Note: the PDK is modified. The flow below ran on ASAP7 with modified .lib files, in which the cells' delays, pin capacitances and power were randomly rescaled. The results are therefore not those of the original ASAP7. The other PDK files (.lef, .gds, wire RC) are unchanged.

`config.mk`:
```
export PLATFORM = asap7
export DESIGN_NAME = load_select
export DESIGN_NICKNAME = d
export VERILOG_FILES = /design/src/rtl/load_select_pkg.sv /design/src/rtl/ls_timeout_ctr.sv /design/src/rtl/load_select.sv
export SDC_FILE = /design/constraint.sdc
export NUM_CORES = 1
export LEC_CHECK = 0
export BUFFER_PORTS_ARGS = -buffer_cell BUFx4_ASAP7_75t_R
export CAP_MARGIN = 10
export CORE_MARGIN = 1
export CORE_UTILIZATION = 40
export CORNER = TC
export CTS_CLUSTER_SIZE = 30
export DETAILED_ROUTE_END_ITERATION = 8
export PLACE_DENSITY = 0.74
export SLEW_MARGIN = 20
export SYNTH_ARGS = -nofsm -noshare
export SYNTH_HDL_FRONTEND = slang
export SYNTH_SLANG_ARGS = --single-unit
export TC_NLDM_LIB_FILES = /design/modified/asap7sc7p5t_AO_RVT_TT_nldm_211120.lib /design/modified/asap7sc7p5t_INVBUF_RVT_TT_nldm_220122.lib /design/modified/asap7sc7p5t_OA_RVT_TT_nldm_211120.lib /design/modified/asap7sc7p5t_SIMPLE_RVT_TT_nldm_211120.lib /design/modified/asap7sc7p5t_SEQ_RVT_TT_nldm_220123.lib
```
`constraint.sdc`:
```
# times in ps, capacitances in fF
create_clock -name clk -period 650 [get_ports clk]
set_input_delay 130 -clock clk [delete_from_list [all_inputs] [get_ports clk]]
set_output_delay 130 -clock clk [all_outputs]
set_load 2 [all_outputs]
```
`src/rtl/load_select_pkg.sv`:
```
// Shared load/store address map, FSM state and decode-target types for the MEM stage.
// The optional Ethernet wait timeout is enabled with the LOAD_SELECT_TIMEOUT_EN macro.
package load_select_pkg;

   // Load-side peripheral offsets (addr[11:0], only meaningful with addr[11]=1)
   localparam logic [11:0] ADDR_SW     = 12'h808;
   localparam logic [11:0] ADDR_TIMER  = 12'h810;
   localparam logic [11:0] ADDR_ETH_RX = 12'h820;

   // Store-side targets; these read back as unmapped on the load path
   localparam logic [11:0] ADDR_LED    = 12'h804;
   localparam logic [11:0] ADDR_ETH_TX = 12'h824;

   typedef enum logic [1:0] {
      ST_IDLE      = 2'd0,
      ST_DMEM_WAIT = 2'd1,
      ST_ETH_WAIT  = 2'd2,
      ST_RESP      = 2'd3
   } ls_state_t;

   typedef enum logic [2:0] {
      TGT_DMEM     = 3'd0,
      TGT_SW       = 3'd1,
      TGT_TIMER    = 3'd2,
      TGT_ETH      = 3'd3,
      TGT_UNMAPPED = 3'd4
   } ls_target_t;

   function automatic ls_target_t decode_load(input logic [31:0] a);
      ls_target_t t;
      if (a[11] == 1'b0) begin
         t = TGT_DMEM;
      end else begin
         case (a[11:0])
            ADDR_SW:     t = TGT_SW;
            ADDR_TIMER:  t = TGT_TIMER;
            ADDR_ETH_RX: t = TGT_ETH;
            default:     t = TGT_UNMAPPED;
         endcase
      end
      return t;
   endfunction

endpackage

```
`src/rtl/ls_timeout_ctr.sv`:
```
// Clear/enable/expire cycle counter bounding the Ethernet receive wait.
// expire is high in the LIMIT-th consecutive enabled cycle after a clear.
module ls_timeout_ctr #(
   parameter int LIMIT = 255
) (
   input  logic clk,
   input  logic rst_n,
   input  logic clr,
   input  logic en,
   output logic expire
);

   localparam int W = (LIMIT < 2) ? 1 : $clog2(LIMIT);
   localparam logic [W-1:0] LAST = W'(LIMIT - 1);

   logic [W-1:0] cnt_r;

   // Count enabled cycles, saturating at the expiry value
   always_ff @(posedge clk) begin
      if (!rst_n) begin
         cnt_r <= {W{1'b0}};
      end else if (clr) begin
         cnt_r <= {W{1'b0}};
      end else if (en && (cnt_r != LAST)) begin
         cnt_r <= cnt_r + {{(W-1){1'b0}}, 1'b1};
      end else begin
         cnt_r <= cnt_r;
      end
   end

   assign expire = en && (cnt_r == LAST);

endmodule

```
`src/rtl/load_select.sv`:
```
// MEM-stage load selector: decodes the address, returns DMEM/peripheral data and stalls until ready.
// Define LOAD_SELECT_TIMEOUT_EN to bound the Ethernet wait to TIMEOUT_CYCLES cycles.
module load_select
   import load_select_pkg::*;
#(
   parameter int          TIMEOUT_CYCLES = 255,
   parameter logic [31:0] ERR_DATA       = 32'h0000_0000
) (
   input  logic        clk,
   input  logic        rst_n,
   input  logic        re,
   input  logic [31:0] addr,
   input  logic [31:0] dmem_rdata,
   input  logic [15:0] sw_rdata,
   input  logic [31:0] timer_rdata,
   output logic        eth_req,
   input  logic        eth_ack,
   input  logic [31:0] eth_rdata,
   output logic [31:0] rdata,
   output logic        rvalid,
   output logic        stall,
   output logic        err
);

   ls_state_t   state_r, state_s;
   ls_target_t  tgt_s;
   logic [31:0] rdata_r, rdata_s;
   logic        rvalid_r, rvalid_s;
   logic        err_r, err_s;
   logic        eth_req_r;
   logic        ctr_clr_s;
   logic        timeout_s;

`ifdef LOAD_SELECT_TIMEOUT_EN
   ls_timeout_ctr #(
      .LIMIT (TIMEOUT_CYCLES)
   ) u_timeout (
      .clk    (clk),
      .rst_n  (rst_n),
      .clr    (ctr_clr_s),
      .en     (state_r == ST_ETH_WAIT),
      .expire (timeout_s)
   );
`else
   assign timeout_s = 1'b0;
`endif

   assign tgt_s = decode_load(addr);

   // Next state and next registered response; rvalid_s marks entry into RESP
   always_comb begin
      state_s   = state_r;
      rdata_s   = rdata_r;
      rvalid_s  = 1'b0;
      err_s     = 1'b0;
      ctr_clr_s = 1'b0;
      case (state_r)
         ST_IDLE: begin
            if (re) begin
               case (tgt_s)
                  TGT_DMEM: begin
                     state_s = ST_DMEM_WAIT;
                  end
                  TGT_ETH: begin
                     state_s   = ST_ETH_WAIT;
                     ctr_clr_s = 1'b1;
                  end
                  TGT_SW: begin
                     rdata_s  = {16'h0000, sw_rdata};
                     rvalid_s = 1'b1;
                     state_s  = ST_RESP;
                  end
                  TGT_TIMER: begin
                     rdata_s  = timer_rdata;
                     rvalid_s = 1'b1;
                     state_s  = ST_RESP;
                  end
                  default: begin
                     rdata_s  = ERR_DATA;
                     err_s    = 1'b1;
                     rvalid_s = 1'b1;
                     state_s  = ST_RESP;
                  end
               endcase
            end else begin
               state_s = ST_IDLE;
            end
         end
         ST_DMEM_WAIT: begin
            rdata_s  = dmem_rdata;
            rvalid_s = 1'b1;
            state_s  = ST_RESP;
         end
         ST_ETH_WAIT: begin
            // An ack in the expiry cycle still delivers its data
            if (eth_ack) begin
               rdata_s  = eth_rdata;
               rvalid_s = 1'b1;
               state_s  = ST_RESP;
            end else if (timeout_s) begin
               rdata_s  = ERR_DATA;
               err_s    = 1'b1;
               rvalid_s = 1'b1;
               state_s  = ST_RESP;
            end else begin
               state_s = ST_ETH_WAIT;
            end
         end
         ST_RESP: begin
            state_s = ST_IDLE;
         end
         default: begin
            state_s = ST_IDLE;
         end
      endcase
   end

   // State and registered outputs; reset discards any in-flight load
   always_ff @(posedge clk) begin
      if (!rst_n) begin
         state_r   <= ST_IDLE;
         rdata_r   <= 32'h0000_0000;
         rvalid_r  <= 1'b0;
         err_r     <= 1'b0;
         eth_req_r <= 1'b0;
      end else begin
         state_r   <= state_s;
         rdata_r   <= rdata_s;
         rvalid_r  <= rvalid_s;
         err_r     <= err_s;
         eth_req_r <= (state_s == ST_ETH_WAIT);
      end
   end

   assign rdata   = rdata_r;
   assign rvalid  = rvalid_r;
   assign err     = err_r;
   assign eth_req = eth_req_r;

   // Low in RESP so the load retires; masked during reset so a held re does not freeze the pipe
   assign stall = rst_n && (((state_r == ST_IDLE) && re) ||
                            (state_r == ST_DMEM_WAIT) ||
                            (state_r == ST_ETH_WAIT));

endmodule

```
`asap7_excerpts/config.mk`:
```
# Excerpt of asap7/config.mk
# A value set with ?= is a default, which the design's own settings replace.
export DONT_USE_CELLS          = *x1p*_ASAP7* *xp*_ASAP7*
export DONT_USE_CELLS          += SDF* ICG*
export MIN_ROUTING_LAYER       ?= M2
export MIN_CLK_ROUTING_LAYER   ?= M4
export MAX_ROUTING_LAYER       ?= M7
```
`asap7_excerpts/tech.lef`:
```
# Excerpt of asap7/lef/asap7_tech_1x_201209.lef
LAYER M2
  TYPE ROUTING ;
  DIRECTION HORIZONTAL ;
  WIDTH 0.018 ;
  PITCH 0.045 0.036 ;
END M2
LAYER M3
  TYPE ROUTING ;
  DIRECTION VERTICAL ;
  PITCH 0.036 ;
  WIDTH 0.018 ;
END M3
LAYER M4
  TYPE ROUTING ;
  DIRECTION HORIZONTAL ;
  PITCH 0.048 ;
  WIDTH 0.024 ;
END M4
LAYER M5
  TYPE ROUTING ;
  DIRECTION VERTICAL ;
  PITCH 0.048 ;
  WIDTH 0.024 ;
END M5
LAYER M6
  TYPE ROUTING ;
  DIRECTION HORIZONTAL ;
  PITCH 0.064 ;
  WIDTH 0.032 ;
END M6
LAYER M7
  TYPE ROUTING ;
  DIRECTION VERTICAL ;
  PITCH 0.064 ;
  WIDTH 0.032 ;
  TYPE ROUTING ;
  DIRECTION VERTICAL ;
END M7
# Excerpt of asap7/lef/asap7sc7p5t_28_R_1x_220121a.lef
SITE asap7sc7p5t
  CLASS CORE ;
  SIZE 0.054 BY 0.270 ;
END asap7sc7p5t
```
`asap7_excerpts/setRC.tcl`:
```
# Excerpt of asap7/setRC.tcl
# Resistance in kohm and capacitance in fF, per um of wire. Final timing uses extracted values instead.
set_layer_rc -layer M2 -resistance 4.62311E-02 -capacitance 1.84542E-01
set_layer_rc -layer M3 -resistance 3.63251E-02 -capacitance 1.53955E-01
set_layer_rc -layer M4 -resistance 2.03083E-02 -capacitance 1.89434E-01
set_layer_rc -layer M5 -resistance 1.93005E-02 -capacitance 1.71593E-01
set_layer_rc -layer M6 -resistance 1.18619E-02 -capacitance 1.76146E-01
set_layer_rc -layer M7 -resistance 1.25311E-02 -capacitance 1.47030E-01
set_wire_rc -signal -resistance 3.23151E-02 -capacitance 1.73323E-01
set_wire_rc -clock -resistance 5.13971E-02 -capacitance 1.44549E-01
```
`asap7_excerpts/modified/cells.lib`:
```
/* Modified .lib (not the original ASAP7 values) */
/* Excerpt of the modified library that the flow read. It holds, for a selection of cell families,
   the type with the most instances after synthesis of run 1. It also covers part of the worst setup
   path after layout of run 1. Delay tables are given for some arcs of that path, cut to the rows
   and columns near its slews and loads. The other tables are samples, cut to their first index
   points. Units and nominal conditions, the same in each file, are given once. Everything else is
   left out. */
/* /design/modified/asap7sc7p5t_AO_RVT_TT_nldm_211120.lib (modified) */
library (asap7sc7p5t_AO_RVT_TT_nldm_211120) {
  delay_model : table_lookup;
  capacitive_load_unit (1,ff);
  leakage_power_unit : "1pW";
  time_unit : "1ps";
  voltage_unit : "1V";
  input_threshold_pct_fall : 50;
  input_threshold_pct_rise : 50;
  nom_voltage : 0.7;
  output_threshold_pct_fall : 50;
  output_threshold_pct_rise : 50;
  slew_lower_threshold_pct_fall : 10;
  slew_lower_threshold_pct_rise : 10;
  slew_upper_threshold_pct_fall : 90;
  slew_upper_threshold_pct_rise : 90;
  lu_table_template (delay_template_7x7_x1) {
    variable_1 : input_net_transition;
    variable_2 : total_output_net_capacitance;
  }
  power_lut_template (power_template_7x7_x1) {
    variable_1 : input_transition_time;
    variable_2 : total_output_net_capacitance;
  }
  cell (AO221x1_ASAP7_75t_R) {
    area : 0.1458;
    leakage_power () {
      value : 159.016;
    }
    pin (Y) {
      direction : output;
      function : "(A1 * A2) + (B1 * B2) + (C)";
      timing () {
        related_pin : "A1";
        timing_sense : positive_unate;
        timing_type : combinational;
        cell_rise (delay_template_7x7_x1) {
          index_1 ("5, 10");
          index_2 ("0.72, 1.44");
          values ( \
            "33.8129, 38.8381", \
            "35.7156, 40.7363" \
          );
        }
      }
      internal_power () {
        related_pin : "C";
        when : "(!A1 * !A2 * !B1 * !B2)";
        rise_power (power_template_7x7_x1) {
          index_1 ("5, 10");
          index_2 ("0.72, 1.44");
          values ( \
            "0.0940732, 0.0978557", \
            "0.0918129, 0.0954332" \
          );
        }
      }
    }
    pin (A1) {
      direction : input;
      capacitance : 0.382247;
    }
    pin (A2) {
      direction : input;
      capacitance : 0.354461;
    }
    pin (B1) {
      direction : input;
      capacitance : 0.419447;
    }
    pin (B2) {
      direction : input;
      capacitance : 0.392813;
    }
    pin (C) {
      direction : input;
      capacitance : 0.390143;
    }
  }
}
/* /design/modified/asap7sc7p5t_INVBUF_RVT_TT_nldm_220122.lib (modified) */
library (asap7sc7p5t_INVBUF_RVT_TT_nldm_211120) {
  lu_table_template (delay_template_7x7_x1) {
    variable_1 : input_net_transition;
    variable_2 : total_output_net_capacitance;
  }
  cell (BUFx2_ASAP7_75t_R) {
    area : 0.0729;
    leakage_power () {
      value : 185.539;
    }
    pin (Y) {
      direction : output;
      function : "A";
    }
    pin (A) {
      direction : input;
      capacitance : 0.496879;
    }
  }
  cell (BUFx3_ASAP7_75t_R) {
    area : 0.08748;
    pin (Y) {
      direction : output;
      function : "A";
      timing () {
        related_pin : "A";
        timing_sense : positive_unate;
        timing_type : combinational;
        cell_rise (delay_template_7x7_x1) {
          index_1 ("10, 20, 40");
          index_2 ("11.52, 23.04");
          values ( \
            "38.244, 56.8314", \
            "42.0611, 60.6552", \
            "48.6759, 67.2502" \
          );
        }
      }
    }
    pin (A) {
      direction : input;
      capacitance : 0.585519;
    }
  }
  cell (INVx1_ASAP7_75t_R) {
    area : 0.04374;
    leakage_power () {
      value : 128.92;
    }
    pin (Y) {
      direction : output;
      function : "!A";
      timing () {
        related_pin : "A";
        timing_sense : negative_unate;
        timing_type : combinational;
        cell_rise (delay_template_7x7_x1) {
          index_1 ("5, 10");
          index_2 ("0.72, 1.44, 2.88");
          values ( \
            "12.2257, 17.419, 27.5686", \
            "15.3979, 20.5601, 30.6438" \
          );
        }
      }
    }
    pin (A) {
      direction : input;
      capacitance : 0.626127;
    }
  }
}
/* /design/modified/asap7sc7p5t_OA_RVT_TT_nldm_211120.lib (modified) */
library (asap7sc7p5t_OA_RVT_TT_nldm_211120) {
  lu_table_template (delay_template_7x7_x1) {
    variable_1 : input_net_transition;
    variable_2 : total_output_net_capacitance;
  }
  power_lut_template (power_template_7x7_x1) {
    variable_1 : input_transition_time;
    variable_2 : total_output_net_capacitance;
  }
  cell (OA211x2_ASAP7_75t_R) {
    area : 0.11664;
    leakage_power () {
      value : 186.966;
    }
    pin (Y) {
      direction : output;
      function : "(A1 * B * C) + (A2 * B * C)";
      internal_power () {
        related_pin : "C";
        when : "(!A1 * A2 * B)";
        rise_power (power_template_7x7_x1) {
          index_1 ("5, 10, 20");
          index_2 ("1.44, 2.88");
          values ( \
            "0.16603, 0.171484", \
            "0.164291, 0.169868", \
            "0.163053, 0.168202" \
          );
        }
      }
    }
    pin (A1) {
      direction : input;
      capacitance : 0.468568;
    }
    pin (A2) {
      direction : input;
      capacitance : 0.496232;
    }
    pin (B) {
      direction : input;
      capacitance : 0.37806;
    }
    pin (C) {
      direction : input;
      capacitance : 0.388276;
    }
  }
  cell (OAI21x1_ASAP7_75t_R) {
    area : 0.11664;
    pin (Y) {
      direction : output;
      function : "(!A1 * !A2) + (!B)";
      timing () {
        related_pin : "A1";
        timing_sense : negative_unate;
        timing_type : combinational;
        cell_rise (delay_template_7x7_x1) {
          index_1 ("20, 40, 80");
          index_2 ("0.72, 1.44");
          values ( \
            "19.6437, 23.6101", \
            "25.536, 30.7712", \
            "33.5902, 40.4734" \
          );
        }
      }
    }
    pin (A1) {
      direction : input;
      capacitance : 1.0679;
    }
    pin (A2) {
      direction : input;
      capacitance : 0.914397;
    }
    pin (B) {
      direction : input;
      capacitance : 1.20066;
    }
  }
}
/* /design/modified/asap7sc7p5t_SIMPLE_RVT_TT_nldm_211120.lib (modified) */
library (asap7sc7p5t_SIMPLE_RVT_TT_nldm_211120) {
  lu_table_template (delay_template_7x7_x1) {
    variable_1 : input_net_transition;
    variable_2 : total_output_net_capacitance;
  }
  cell (AND2x2_ASAP7_75t_R) {
    area : 0.08748;
    leakage_power () {
      value : 178.245;
    }
    pin (Y) {
      direction : output;
      function : "(A * B)";
      timing () {
        related_pin : "A";
        timing_sense : positive_unate;
        timing_type : combinational;
        cell_rise (delay_template_7x7_x1) {
          index_1 ("5, 10");
          index_2 ("1.44, 2.88");
          values ( \
            "19.4254, 23.0074", \
            "20.6363, 24.2075" \
          );
        }
      }
    }
    pin (A) {
      direction : input;
      capacitance : 0.497826;
    }
    pin (B) {
      direction : input;
      capacitance : 0.542112;
    }
  }
  cell (NAND2x2_ASAP7_75t_R) {
    area : 0.1458;
    pin (Y) {
      direction : output;
      function : "(!A) + (!B)";
      timing () {
        related_pin : "B";
        timing_sense : negative_unate;
        timing_type : combinational;
        cell_fall (delay_template_7x7_x1) {
          index_1 ("80, 160, 320");
          index_2 ("11.52, 23.04, 46.08");
          values ( \
            "56.3198, 81.7642, 124.495", \
            "73.6132, 107.913, 159.74", \
            "94.4298, 141.898, 211.124" \
          );
        }
      }
    }
    pin (A) {
      direction : input;
      capacitance : 1.63374;
    }
    pin (B) {
      direction : input;
      capacitance : 1.73359;
    }
  }
  cell (NAND3x1_ASAP7_75t_R) {
    area : 0.16038;
    leakage_power () {
      value : 219.934;
    }
    pin (Y) {
      direction : output;
      function : "(!A) + (!B) + (!C)";
    }
    pin (A) {
      direction : input;
      capacitance : 1.09954;
    }
    pin (B) {
      direction : input;
      capacitance : 1.07128;
    }
    pin (C) {
      direction : input;
      capacitance : 1.0268;
    }
  }
  cell (NOR2x1_ASAP7_75t_R) {
    area : 0.08748;
    leakage_power () {
      value : 155.919;
    }
    pin (Y) {
      direction : output;
      function : "(!A * !B)";
      timing () {
        related_pin : "A";
        timing_sense : negative_unate;
        timing_type : combinational;
        cell_rise (delay_template_7x7_x1) {
          index_1 ("5, 10, 20");
          index_2 ("0.72, 1.44");
          values ( \
            "9.30614, 12.1194", \
            "10.8138, 13.6492", \
            "13.2076, 16.3627" \
          );
        }
      }
    }
    pin (A) {
      direction : input;
      capacitance : 0.981333;
    }
    pin (B) {
      direction : input;
      capacitance : 0.996836;
    }
  }
  cell (OR5x1_ASAP7_75t_R) {
    area : 0.11664;
    leakage_power () {
      value : 125.988;
    }
    pin (Y) {
      direction : output;
      function : "(A) + (B) + (C) + (D) + (E)";
      timing () {
        related_pin : "E";
        timing_sense : positive_unate;
        timing_type : combinational;
        cell_fall (delay_template_7x7_x1) {
          index_1 ("10, 20, 40, 80, 160");
          index_2 ("0.72, 1.44, 2.88, 5.76");
          values ( \
            "74.4482, 81.6816, 93.339, 112.317", \
            "77.4637, 84.7054, 96.3533, 115.328", \
            "82.6326, 89.8963, 101.528, 120.5", \
            "90.3882, 97.7862, 109.58, 128.727", \
            "100.348, 108.086, 120.231, 139.822" \
          );
        }
      }
    }
    pin (A) {
      direction : input;
      capacitance : 0.516661;
    }
    pin (B) {
      direction : input;
      capacitance : 0.469667;
    }
    pin (C) {
      direction : input;
      capacitance : 0.468006;
    }
    pin (D) {
      direction : input;
      capacitance : 0.468636;
    }
    pin (E) {
      direction : input;
      capacitance : 0.505944;
    }
  }
  cell (XOR2x2_ASAP7_75t_R) {
    area : 0.16038;
    leakage_power () {
      value : 435.517;
    }
    pin (Y) {
      direction : output;
      function : "(A * !B) + (!A * B)";
      timing () {
        related_pin : "A";
        timing_sense : positive_unate;
        timing_type : combinational;
        when : "!B";
        cell_rise (delay_template_7x7_x1) {
          index_1 ("5, 10, 20");
          index_2 ("1.44, 2.88, 5.76");
          values ( \
            "31.8043, 37.1982, 46.4424", \
            "33.4698, 38.86, 48.1041", \
            "36.558, 41.9231, 51.1349" \
          );
        }
      }
    }
    pin (A) {
      direction : input;
      capacitance : 0.920837;
    }
    pin (B) {
      direction : input;
      capacitance : 0.972031;
    }
  }
}
/* /design/modified/asap7sc7p5t_SEQ_RVT_TT_nldm_220123.lib (modified) */
library (asap7sc7p5t_SEQ_RVT_TT_nldm_220123) {
  lu_table_template (delay_template_7x7) {
    variable_1 : input_net_transition;
    variable_2 : total_output_net_capacitance;
  }
  power_lut_template (passive_power_template_7x1) {
    variable_1 : input_transition_time;
  }
  cell (DFFHQNx1_ASAP7_75t_R) {
    area : 0.2916;
    leakage_power () {
      value : 514.611;
    }
    pin (QN) {
      direction : output;
      function : "IQN";
      timing () {
        related_pin : "CLK";
        timing_sense : non_unate;
        timing_type : rising_edge;
        cell_rise (delay_template_7x7) {
          index_1 ("5, 10");
          index_2 ("0.72, 1.44, 2.88");
          values ( \
            "82.5187, 91.095, 105.063", \
            "85.5559, 94.1419, 108.113" \
          );
        }
      }
    }
    pin (CLK) {
      direction : input;
      capacitance : 0.427262;
      internal_power () {
        when : "(!D * !QN)";
        fall_power (passive_power_template_7x1) {
          index_1 ("5, 10");
          values ( \
            "0.556622, 0.553293" \
          );
        }
      }
    }
    pin (D) {
      direction : input;
      capacitance : 0.50294;
    }
    ff (IQN,IQNN) {
      clocked_on : "CLK";
      next_state : "!D";
    }
  }
}
```
(results with the modified .lib)
**After elaboration in Yosys (flattened, before gate mapping)**

Cells that the tools add are included.

- $add $sub $neg: 0
- Shift operators: 0
- Multipliers: 0
- $lt $le $gt $ge: 0
- Eq/ne operators: 13
- Reductions and logical operators: 11
- Div/mod/pow operators: 0
- Muxes and demuxes: 15
- Bitwise logic cells: 0

Operator list:

| kind | count |
|---|---|
| $pmux 32 s3 | 2 |
| $mux 32 | 2 |
| $eq 12x12->1 const B | 3 |
| $pmux 3 s3 | 1 |
| $pmux 2 s4 | 1 |
| $eq 2x2->1 const B | 3 |
| $eq 3x2->1 const B | 2 |
| $ne 2x2->1 const B | 3 |
| $mux 1 | 5 |
| $pmux 2 s2 | 1 |
| $reduce_and 4->1 | 1 |
| $reduce_or 4->1 | 1 |
| $eq 3x1->1 const B | 1 |
| $logic_not 3->1 | 1 |
| $mux 3 | 1 |
| $pmux 1 s3 | 1 |
| $reduce_and 3->1 | 1 |
| $reduce_bool 3->1 | 1 |
| $eq 2x1->1 const B | 1 |
| $logic_and 1x1->1 | 2 |
| $logic_not 2->1 | 1 |
| $logic_or 1x1->1 | 2 |
| $mux 2 | 1 |
| $reduce_or 2->1 | 1 |

- Memories kept: 0
- ROM bits: 0
- Word-level logic and storage cells: 44
- Input bits: 148
- Bits in latches: 0
- Output and inout bits: 36
- Register bits after elaboration: 37
- RAM bits: 0

**Longest topological paths before layout**

Gate-level depths: netlist of run 1.

- Word-level depth: 8
- Mapped depth: 8
- Mapped depth without buffers: 5

**Worst setup path after synthesis of run 1**

No wires, ideal clock.

- Path type: in2reg
- Start: input addr[2]
- End: register rdata_r[14] (netlist: rdata[14])
- Slack: 113.3 ps
- Data arrival time: 506.6 ps
- Library setup time: 30.1 ps
- Cell stages on the path: 7
- Data required time: 619.9 ps
- Buffers on the path: 2
- Path through: OR5x1 OR5x1 OAI21x1 BUFx3 AO221x1 OA211x2 BUFx2

- Word-level cells in the longest chain between the ends: 8
- Elaborated cells on any way between the ends: 15
- Classes of those cells: 7 x eq/ne; 5 x mux; 3 x reduce/logical

Ends and longest elaborated chain:

| element | RTL line | text |
|---|---|---|
| start: declaration | load_select.sv:12 | `input logic [31:0] addr,` |
| $eq 12x12->1 | load_select_pkg.sv:34 | `case (a[11:0])` |
| $pmux 3 s3 (*) | load_select_pkg.sv:34 |  |
| $mux 3 (*) | load_select_pkg.sv:31 | `if (a[11] == 1'b0) begin` |
| $eq 3x2->1 / $logic_not 3->1 (equally long branches) | load_select.sv:60 | `case (tgt_s)` |
| $reduce_or 2->1 (no source line) | n/a |  |
| $pmux 32 s3 | load_select.sv:60 |  |
| $mux 32 | load_select.sv:59 | `if (re) begin` |
| $pmux 32 s3 | load_select.sv:57 | `case (state_r)` |
| end signal: assignment | load_select.sv:128 | `rdata_r <= rdata_s;` |
| end: declaration | load_select.sv:27 | `logic [31:0] rdata_r, rdata_s;` |

Every way passes the cells marked *; elsewhere a longest branch is shown, timed or not. The select of a mux whose other input is x is not followed.
A chain may end at the register's enable or synchronous reset.

**Worst setup path in the final report of run 1**

- Start: input addr[2]
- End: register rdata_r[6] (netlist: rdata[6])

The elaborated chain is that of the path after synthesis.

**Use of the excerpt's cells after synthesis of run 1**

Instances and area:

| library cell | count | total area (um2) |
|---|---|---|
| BUFx2 | 53 | 3.864 |
| INVx1 | 41 | 1.793 |
| DFFHQNx1 | 37 | 10.789 |
| OA211x2 | 34 | 3.966 |
| AO221x1 | 32 | 4.666 |
| BUFx3 | 6 | 0.525 |
| NOR2x1 | 5 | 0.437 |
| AND2x2 | 3 | 0.262 |
| OAI21x1 | 2 | 0.233 |
| OR5x1 | 2 | 0.233 |
| NAND3x1 | 1 | 0.160 |
| XOR2x2 | 1 | 0.160 |
| NAND2x2 | 1 | 0.146 |
| types not in the excerpt (9) | 59 | 7.232 |
| all cells | 277 | 34.467 |

**Slew, load and delay along the final worst setup path of run 1**

Loads are pin plus wire capacitance. Wire resistance can move a delay away from a plain table lookup.

- Path type: in2reg
- Input arrival: 130.0 ps

Arc by arc:

| library cell | timing arc | edge in and out | wire delay to the input (ps) | input slew (ps) | load (fF) | arc delay (ps) |
|---|---|---|---|---|---|---|
| BUFx4 | A->Y | fall->fall | 0.0 | 0.1 | 0.61 | 26.3 |
| OR5x1 | E->Y | fall->fall | 0.0 | 11.4 | 2.05 | 87.0 |
| OR5x1 | E->Y | fall->fall | 0.2 | 42.3 | 4.24 | 110.5 |
| OAI21x1 | A1->Y | fall->rise | 0.7 | 68.4 | 0.64 | 30.5 |
| BUFx3 | A->Y | rise->rise | 0.0 | 33.9 | 20.92 | 60.5 |
| NAND2x2 | B->Y | rise->fall | 2.1 | 83.9 | 21.94 | 78.3 |
| OA211x2 | A2->Y | fall->fall | 3.8 | 118.6 | 0.66 | 76.4 |

- Data arrival time: 606.4 ps
- Data required time: 707.7 ps
- Slack: 101.2 ps

(results with the modified .lib)
==> reports/qor.log, run 1 <==
qor: outcome.status completed
qor: clock_tree.cts_made_buffers 5
qor: setup_path.path_delay_family simple AND/OR/NAND/NOR gates
qor: sta.worst_slew_margin_rel 48.8%
qor: synth.number_of_synthesized_register_bits 37
qor: min_path.min_from rst_n
qor: routing.detailedRoute.firstPassIterationCount 4
qor: clock_tree.clock_latency_at_the_later_pin_of_the_worst_skew_pair 63 ps
qor: setup_path.worstSetupPathType primary input to flop
qor: floorplan.dieHeight 11.3 um
qor: flow_run.drv_cap 0
qor: setup_path.worst_setup_path_end_kind flop
qor: clock_tree.clk_path_buf_depth 2
qor: floorplan.initial_util 40.7%
qor: sta.final_hold_viol_count 0
qor: synth.syn_inst 277
qor: sta.period_share 84.4%
qor: routing.viasPerCell 7.13
qor: setup_path.cp_cell_sequence BUFx4 -> OR5x1 -> OR5x1 -> OAI21x1 -> BUFx3 -> NAND2x2 -> OA211x2
qor: clock_tree.hold_buffers 0
qor: global_route.globalRouteTotalUtil 9.65%
qor: sta.final_period_minus_worst_setup_slack 549 ps
qor: power_and_ir_drop.power_leakage 68.6 nW
qor: clock_tree.cts_htree_levels 2
qor: sta.timing_max_transition_violations_final 0
qor: setup_path.crit_fanout 34
qor: global_route.overflow 0
qor: sta.setup_violations 0
qor: power_and_ir_drop.peakVddDrop 1.59 mV
qor: setup_path.reg2reg_setup_slack 138 ps
qor: place.placer_congestion 0.525
qor: cells_and_area.final_layout_net_count 538
qor: synth.synthesis.yosys.warnings 1
qor: place.placement.io_buffers 163
qor: clock_tree.cts_post_setup_buffers_inserted 0
qor: routing.drc_errors 0
qor: sta.clock_skew 5.38 ps
qor: floorplan.die_area 127 sq um
qor: setup_path.timing.rr.end rdata[11]
qor: routing.routed-via-count 3257
qor: synth.netlist.top_cell.by_area DFFHQNx1_ASAP7_75t_R
qor: routing.detail_route.wirelength 1010 um
qor: setup_path.cp.required 708 ps
qor: floorplan.num_io_pins 184
qor: setup_path.cp-start-kind primary input
qor: place.post-dp-hpwl 735 um
qor: sta.worstMarginPinSlew 164 ps
qor: synth.post_synth_instance_area 34.5 sq um
qor: cells_and_area.drive_gt1_share 54.8%
qor: power_and_ir_drop.power_per_cell_area 5460 mW/mm^2
qor: cells_and_area.post-route-cell-area 49.3 sq um
qor: setup_path.crit_path_top_delay_cell OR5x1_ASAP7_75t_R
qor: global_route.largest_net_degree_at_the_start_of_global_routing 37
qor: setup_path.max_stage_delay 111 ps
qor: synth.fraction_of_synthesized_cell_area_taken_by_the_top_area_cell_type 31.3%
qor: synth.synth.net_count 425
qor: setup_path.rr_worst_depth 6
qor: cells_and_area.area_delta_synth_final 43.0%
qor: floorplan.row_count 34
qor: global_route.grt_pass1_wl 1560 um
qor: synth.postSynthAreaPerCell 0.124 sq um
qor: min_path.min_to state_r[0]
qor: routing.detail_route.wl_per_cell 2.21 um
qor: sta.fin_setup_tns 0 ps
qor: cells_and_area.layout_fillers 457
qor: clock_tree.cts.reportedPaths.clkPinSlew 36 ps
qor: synth.synth_sequential_area_ratio 31.3%
qor: synth.ys_top_cells_by_area DFFHQNx1_ASAP7_75t_R 31%, AO221x1_ASAP7_75t_R 14%, AO22x1_ASAP7_75t_R 12%, OA211x2_ASAP7_75t_R 12%, BUFx2_ASAP7_75t_R 11%
qor: synth.synth_top_cells_by_count 53 x BUFx2_ASAP7_75t_R, 41 x INVx1_ASAP7_75t_R, 37 x DFFHQNx1_ASAP7_75t_R, 34 x OA211x2_ASAP7_75t_R
qor: setup_path.cp_data_arrival_time 606 ps
qor: global_route.number_of_global_route_vias_before_repair 3373
qor: setup_path.critPathMostFrequentCell OR5x1_ASAP7_75t_R
qor: floorplan.core-area 84.8 sq um
qor: synth.most_frequently_used_cell_type_in_the_post_synthesis_netlist BUFx2_ASAP7_75t_R
qor: setup_path.reg2reg_from state_r[1]
qor: clock_tree.post_cts_sizing_count 0
qor: min_path.hold_path.class primary input to flop
qor: cells_and_area.final_antenna_diode_count 0
qor: clock_tree.cts_tree done
qor: place.dpl-instance-area 48.9 sq um
qor: sta.rsz_0062_raised_after_global_routing false
qor: cells_and_area.multi_input_area 17.5 sq um
qor: clock_tree.clock_tree.root_cell BUFx2_ASAP7_75t_R
qor: clock_tree.cts.sink_count 37
qor: cells_and_area.seqCellArea 10.8 sq um
qor: setup_path.path_buf_inv 2
qor: routing.drt_first_iter_violations 103
qor: synth.synth_flop_cell DFFHQNx1_ASAP7_75t_R
qor: min_path.hold_path_depth 2
qor: routing.antenna_violation_net_count_after_detailed_routing 0
qor: synth.synth.lib_cells_used.distinct 22
qor: sta.fmaxAchievable 1820 MHz
qor: synth.asyncSetResetFlopFracSynth 0%
qor: floorplan.die-width 11.3 um
routing by layer:
metal / GRT usage, % / up-vias / share of wire (%) / routed length (um)
M2: 20.1 / 1631 / 35 / 348
M3: 17.7 / 290 / 42 / 420
M7: 0 / - / 0 / 0
M4: 5.07 / 85 / 15 / 152
M5: 4.69 / 0 / 8.5 / 86
M1: - / 1251 / - / -
M6: 0 / 0 / 0 / 0
placed cells by master, fill, tap and decap left out:
cell,instances
BUFx4_ASAP7_75t_R,163
INVx1_ASAP7_75t_R,41
DFFHQNx1_ASAP7_75t_R,37
OA211x2_ASAP7_75t_R,34
AO22x1_ASAP7_75t_R,32
AO221x1_ASAP7_75t_R,32
AO32x1_ASAP7_75t_R,16
NOR2x1_ASAP7_75t_R,5
BUFx2_ASAP7_75t_R,5
OA21x2_ASAP7_75t_R,3
AND2x2_ASAP7_75t_R,3
AOI21x1_ASAP7_75t_R,2
OR5x1_ASAP7_75t_R,2
OAI21x1_ASAP7_75t_R,2
OR4x1_ASAP7_75t_R,2
BUFx3_ASAP7_75t_R,2
NAND2x1_ASAP7_75t_R,1
OR3x1_ASAP7_75t_R,1
NAND3x1_ASAP7_75t_R,1
NAND2x2_ASAP7_75t_R,1
XOR2x2_ASAP7_75t_R,1
AND3x1_ASAP7_75t_R,1
NOR3x1_ASAP7_75t_R,1
INVx2_ASAP7_75t_R,1
report_power, final:
group          total [mW]  internal (mW)  switching, mW
Combinational       0.140         0.0781         0.0618
Clock              0.0261        0.00670         0.0194
Sequential          0.103         0.0964        0.00642
Total               0.269          0.181         0.0877
worst reg2reg max path, stage delays in order (launching register included):
cell	delay, ps
DFFHQNx1_ASAP7_75t_R	132
INVx1_ASAP7_75t_R	51
NOR2x1_ASAP7_75t_R	76
AOI21x1_ASAP7_75t_R	58
BUFx3_ASAP7_75t_R	69
AO221x1_ASAP7_75t_R	66
OA211x2_ASAP7_75t_R	37
flip-flops by register name (all words and copies together), names as in the netlist:
signal   flops
rdata       32
state_r      2
err          1
eth_req      1
rvalid       1
how the worst max path moves through the flow:
stage / from / endpoint / slack [ps] / cells after the start
after floorplan: addr[2] / rdata[14] / 113 / 7
after detailed placement: addr[2] / rdata[11] / 30 / 7
after global routing: addr[2] / rdata[11] / 84 / 7
after global placement: addr[2] / rdata[31] / 29 / 7
final: addr[2] / rdata[6] / 101 / 7
after CTS: addr[2] / rdata[6] / 103 / 7
cell families after synthesis:
| family | share of synthesized area (%) |
|---|---|
| buffers and inverters | 17.9 |
| flip-flops | 31.3 |
| AO/OA/AOI/OAI | 44.9 |
| AND/OR/NAND/NOR | 5.41 |
| XOR/XNOR | 0.465 |
final cells by class:
class	count	share of cell area, %
inverters	41	3.64
well taps	68	4.02
flip-flops and latches	37	21.9
clock buffers	5	0.739
clock inverters	1	0.118
repair buffers	165	34.1
multi-input cells	140	35.5
metrics by stage:
| stage | hold WS [ps] | std cells | total power [mW] | setup WS (ps) | utilization [%] |
|---|---|---|---|---|---|
| final | 116 | 457 | 0.269 | 101 | 58.2 |
| after detailed placement | 128 | 451 | 0.247 | 29.8 | 57.7 |
| after floorplan | 132 | 277 | 0.213 | 113 | - |
| after global routing | 114 | 457 | 0.280 | 84.1 | 58.2 |
| after global placement | 127 | 451 | 0.246 | 29.1 | 57.7 |
| after CTS | 112 | 457 | 0.271 | 103 | 58.2 |
No activity file was read; power rests on OpenSTA's default activity.
==> inputs of run 2 (changes only) <==
- PLACE_DENSITY: 0.74 -> 0.77
- clock period: 650 -> 460 ps (I/O delays scaled with it)
(results with the modified .lib)
==> run 2 against run 1 <==
Clock skew decreased by 0.26 ps. Cell area increased by 3.4%. Cell count increased by 3.1%. Critical path depth decreased by 1. Highest routed layer unchanged.
==> reports/qor.log, run 2 (same netlist as run 1, synthesis figures left out) <==
qor: outcome.status completed
qor: floorplan.dieHeight 11.3 um
qor: floorplan.row_count 34
qor: clock_tree.clock_latency_at_the_later_pin_of_the_worst_skew_pair 64 ps
qor: floorplan.die-width 11.3 um
qor: sta.final_period_minus_worst_setup_slack 425 ps
qor: flow_run.drv_cap 0
qor: routing.detailedRoute.firstPassIterationCount 4
qor: sta.final_hold_viol_count 0
qor: setup_path.worst_setup_path_end_kind flop
qor: place.dpl-instance-area 50.4 sq um
qor: setup_path.cp_data_arrival_time 470 ps
qor: setup_path.path_delay_family compound AO/OA/AOI/OAI gates
qor: routing.wl_m3 434 um
qor: min_path.hold_path.class primary input to flop
qor: setup_path.path_buf_inv 2
qor: global_route.number_of_global_route_vias_before_repair 3390
qor: clock_tree.cts_htree_levels 2
qor: setup_path.worstSetupPathType flop to flop
qor: floorplan.num_io_pins 184
qor: global_route.globalRouteTotalUtil 9.49%
qor: clock_tree.cts_made_buffers 5
qor: routing.drc_errors 0
qor: routing.detail_route.wl_per_cell 2.15 um
qor: sta.period_share 92.5%
qor: setup_path.max_stage_delay 133 ps
qor: global_route.largest_net_degree_at_the_start_of_global_routing 37
qor: routing.detail_route.wirelength 1020 um
qor: cells_and_area.finalCoreUtilization 60.1%
qor: global_route.grt_pass1_wl 1520 um
qor: routing.viasPerCell 7.01
qor: power_and_ir_drop.power_per_cell_area 7770 mW/mm^2
qor: floorplan.die_area 127 sq um
qor: sta.clock_skew 5.12 ps
qor: place.placer_congestion 0.559
qor: cells_and_area.post-route-cell-area 51.0 sq um
qor: sta.rsz_0062_raised_after_global_routing false
qor: setup_path.cp.required 505 ps
qor: sta.setup_violations 0
qor: floorplan.initial_util 40.7%
qor: place.placedCellCount 463
qor: power_and_ir_drop.peakVddDrop 2.02 mV
qor: cells_and_area.drive_gt1_share 56.3%
qor: setup_path.cp-start-kind flop
qor: cells_and_area.area_delta_synth_final 47.8%
qor: floorplan.core-area 84.8 sq um
qor: clock_tree.cts_post_setup_buffers_inserted 0
qor: sta.timing_max_transition_violations_final 0
qor: global_route.grt_use_m2 19.8%
qor: routing.antenna_violation_net_count_after_detailed_routing 0
qor: routing.routed-wl-m4 118 um
qor: clock_tree.cts.reportedPaths.clkPinSlew 42 ps
qor: cells_and_area.most-common-layout-cells 163 x BUFx4_ASAP7_75t_R, 41 x INVx1_ASAP7_75t_R, 37 x DFFHQNx1_ASAP7_75t_R
qor: clock_tree.hold_buffers 0
qor: routing.routed-via-count 3301
qor: sta.worstMarginPinSlew 92.9 ps
qor: routing.drt_first_iter_violations 114
qor: global_route.overflow 0
qor: cells_and_area.final_layout_net_count 550
qor: place.placement.io_buffers 163
qor: cells_and_area.number_of_flip_flops_under_the_largest_register_name 32
qor: cells_and_area.layoutNonFillerInstCount 471
qor: setup_path.crit_fanout 24
qor: sta.fmaxAchievable 2350 MHz
qor: setup_path.cp_cell_sequence INVx1 -> NOR2x1 -> AOI21x1 -> BUFx6f -> AO221x1 -> OA211x2
qor: clock_tree.cts_tree done
qor: global_route.global_route.peak_usage_layer M2
qor: setup_path.crit_path_top_delay_cell DFFHQNx1_ASAP7_75t_R
qor: global_route.m3_usage 17.4%
qor: power_and_ir_drop.power_leakage 73.2 nW
qor: global_route.m4_track_usage_gr 3.94%
qor: clock_tree.clock_tree.root_cell BUFx2_ASAP7_75t_R
qor: sta.fin_setup_tns 0 ps
qor: clock_tree.post_cts_sizing_count 0
qor: routing.m2Wirelength 354 um
qor: clock_tree.clk_path_buf_depth 2
qor: cells_and_area.commonest_non_fill_non_tap_cell_in_the_layout BUFx4_ASAP7_75t_R
qor: sta.worst_slew_margin_rel 71.0%
qor: clock_tree.cts.sink_count 37
qor: place.post-dp-hpwl 784 um
qor: cells_and_area.final_antenna_diode_count 0
[run 2: worst paths after layout]
path,startpoint,depth (start not counted),slack [ps],endpoint
max,state_r[1],6,35,rdata[8]
min,rst_n,2,73,state_r[0]
max reg2reg,state_r[1],6,35,rdata[8]
min reg2reg,rdata[8],2,126,rdata[8]
[run 2: area by class of cell]
type / count / area, sq um
clock buffers: 5 / 0.365
clock inverters: 3 / 0.204
fillers: 458 / 33.8
inverters: 41 / 1.79
multi-input cells: 140 / 17.5
flip-flops and latches: 37 / 10.8
well taps: 68 / 1.98
repair buffers: 177 / 18.3
[run 2: stage by stage]
stage / hold WS, ps / power (mW) / worst slack [ps]
global route: 69.8 / 0.412 / 11.9
detailed placement: 127 / 0.359 / -15.1
finish: 73.3 / 0.396 / 34.6
CTS: 69.7 / 0.398 / 31.2
global placement: 127 / 0.358 / -13.9
floorplan: 93.5 / 0.307 / -23.4
[run 2: worst register-to-register path, stage delays in order (launching register included)]
cell and delay, ps:
DFFHQNx1_ASAP7_75t_R 133, INVx1_ASAP7_75t_R 50, NOR2x1_ASAP7_75t_R 26, AOI21x1_ASAP7_75t_R 55
BUFx6f_ASAP7_75t_R 51, AO221x1_ASAP7_75t_R 55, OA211x2_ASAP7_75t_R 36
[run 2: routing by layer]
layer  up-vias  part of all wire (%)
M7           -                     0
M6           0                     0
M5           0                    10
M4         110                    12
M3         278                    43
M2        1636                    35
M1        1277                     -
[run 2: power by group]
part | internal (mW) | total (mW) | switching (mW)
clock | 0.0114 | 0.0426 | 0.0313
combinational | 0.118 | 0.209 | 0.0907
sequential | 0.136 | 0.144 | 0.00825
==> inputs of run 3 (changes only) <==
- ABC_CLOCK_PERIOD_IN_PS: not set -> 460
- PLACE_DENSITY: 0.77 -> 0.76
(results with the modified .lib)
==> run 3 against run 2 <==
Die area unchanged. Flip-flop and latch count unchanged. Critical endpoint is now rdata[9]. Critical path depth increased by 1. Critical path type unchanged. Largest cell class unchanged. First-iteration DRC count increased by 46%. Wire length increased by 2.8%.
==> reports/qor.log, run 3 (same netlist as run 1, synthesis figures left out) <==
qor: clock_tree.cts_tree done
qor: clock_tree.clock_latency_at_the_later_pin_of_the_worst_skew_pair 63 ps
qor: global_route.overflow 0
qor: cells_and_area.final_layout_net_count 551
qor: sta.setup_violations 0
qor: cells_and_area.number_of_flip_flops_under_the_largest_register_name 32
qor: setup_path.cp.required 503 ps
qor: sta.rsz_0062_raised_after_global_routing false
qor: floorplan.die-width 11.3 um
qor: sta.final_period_minus_worst_setup_slack 433 ps
qor: sta.period_share 94.2%
qor: setup_path.worstSetupPathType flop to flop
qor: routing.drc_errors 0
qor: global_route.globalRouteTotalUtil 9.85%
qor: cells_and_area.commonest_non_fill_non_tap_cell_in_the_layout BUFx4_ASAP7_75t_R
qor: routing.detailedRoute.firstPassIterationCount 4
qor: floorplan.row_count 34
qor: routing.antenna_violation_net_count_after_detailed_routing 0
qor: routing.drt_first_iter_violations 166
qor: setup_path.cp_cell_sequence INVx1 -> AND2x4 -> AOI21x1 -> BUFx3 -> NAND2x2 -> BUFx6f -> OA211x2
qor: setup_path.crit_path_top_delay_cell DFFHQNx1_ASAP7_75t_R
qor: routing.detail_route.wirelength 1040 um
qor: setup_path.crit_fanout 33
qor: sta.worst_slew_margin_rel 60.3%
qor: outcome.status completed
qor: floorplan.num_io_pins 184
qor: floorplan.initial_util 40.7%
qor: flow_run.drv_cap 0
qor: global_route.largest_net_degree_at_the_start_of_global_routing 37
qor: min_path.hold_path.class primary input to flop
qor: floorplan.core-area 84.8 sq um
qor: sta.worstMarginPinSlew 127 ps
qor: setup_path.cp_data_arrival_time 476 ps
qor: clock_tree.cts_made_buffers 5
qor: setup_path.path_buf_inv 3
qor: cells_and_area.drive_gt1_share 56.7%
qor: routing.viasPerCell 7.13
qor: cells_and_area.most-common-layout-cells 163 x BUFx4_ASAP7_75t_R, 41 x INVx1_ASAP7_75t_R, 37 x DFFHQNx1_ASAP7_75t_R
qor: floorplan.dieHeight 11.3 um
qor: sta.timing_max_transition_violations_final 0
qor: power_and_ir_drop.peakVddDrop 2.15 mV
qor: power_and_ir_drop.power_leakage 73.2 nW
qor: cells_and_area.area_delta_synth_final 48.2%
qor: clock_tree.hold_buffers 0
qor: clock_tree.cts_htree_levels 2
qor: routing.detail_route.wl_per_cell 2.21 um
qor: sta.hold_ws 77.5 ps
qor: sta.fin_setup_tns 0 ps
qor: setup_path.cp-start-kind flop
qor: setup_path.path_delay_family buffers and inverters
qor: clock_tree.cts.sink_count 37
qor: sta.clock_skew 4.41 ps
qor: global_route.grt_pass1_wl 1570 um
qor: place.placement.io_buffers 163
qor: floorplan.die_area 127 sq um
qor: clock_tree.cts.reportedPaths.clkPinSlew 38 ps
qor: clock_tree.clk_path_buf_depth 2
qor: routing.routed-via-count 3367
qor: clock_tree.clock_tree.root_cell BUFx2_ASAP7_75t_R
qor: setup_path.worst_setup_path_end_kind flop
qor: sta.fmaxAchievable 2310 MHz
qor: global_route.number_of_global_route_vias_before_repair 3338
qor: place.placer_congestion 0.550
qor: place.post-dp-hpwl 797 um
qor: cells_and_area.final_antenna_diode_count 0
qor: setup_path.max_stage_delay 123 ps
qor: sta.final_hold_viol_count 0
qor: power_and_ir_drop.power_per_cell_area 7770 mW/mm^2
run 3: cell count changes in the layout (fill, tap and decap cells not counted), sizes merged:
cell / change
BUF: +2
INV: -1
run 3: timing repair:
action | CTS | global route
resized for setup | 0 | 2
setup endpoints to repair | 0 | 32
setup buffers | 0 | 2
run 3: layer usage:
| metal | wire length (um) | up-vias | global-route usage, % |
|---|---|---|---|
| M2 | 352 | 1723 | 20.9 |
| M6 | 0 | 0 | 0 |
| M3 | 445 | 260 | 17.8 |
| M7 | 0 | - | 0 |
| M1 | - | 1279 | - |
| M5 | 112 | 0 | 5.56 |
| M4 | 133 | 105 | 4.52 |
run 3: cell type report:
cell class | instances | area, sq um
clock inverter | 2 | 0.117
inverter | 41 | 1.79
timing repair buffer | 178 | 18.4
multi-input combinational | 140 | 17.6
fill | 446 | 33.7
sequential | 37 | 10.8
clock buffer | 6 | 0.437
tap | 68 | 1.98
run 3: final timing paths:
kind	from	end	slack, ps	cells past startpoint
max reg2reg	state_r[1]	rdata[9]	27	7
min	rst_n	state_r[0]	77	2
min reg2reg	rdata[22]	rdata[22]	126	2
max	state_r[1]	rdata[9]	27	7
run 3: worst register-to-register path, stage by stage (launching register included):
cell and delay (ps):
DFFHQNx1_ASAP7_75t_R 123, INVx1_ASAP7_75t_R 62, AND2x4_ASAP7_75t_R 47, AOI21x1_ASAP7_75t_R 24
BUFx3_ASAP7_75t_R 48, NAND2x2_ASAP7_75t_R 34, BUFx6f_ASAP7_75t_R 33, OA211x2_ASAP7_75t_R 43
run 3: per-stage QoR:
step                worst slack, ps  total power [mW]  instances  utilization [%]  cell area (sq um)
floorplan                     -23.4             0.307        277                -               34.9
global placement              -12.4             0.356        462             59.3               50.2
detailed placement            -14.7             0.358        462             59.3               50.2
CTS                            4.94             0.396        470             59.9               50.8
global route                   9.45             0.414        472             60.3               51.1
finish                         26.6             0.397        472             60.3               51.1
run 3: power by group:
| group | leakage, nW | internal (mW) | switching (mW) |
|---|---|---|---|
| Sequential | 18.7 | 0.136 | 0.00886 |
| Clock | 0.814 | 0.0117 | 0.0295 |
| Combinational | 53.7 | 0.119 | 0.0916 |
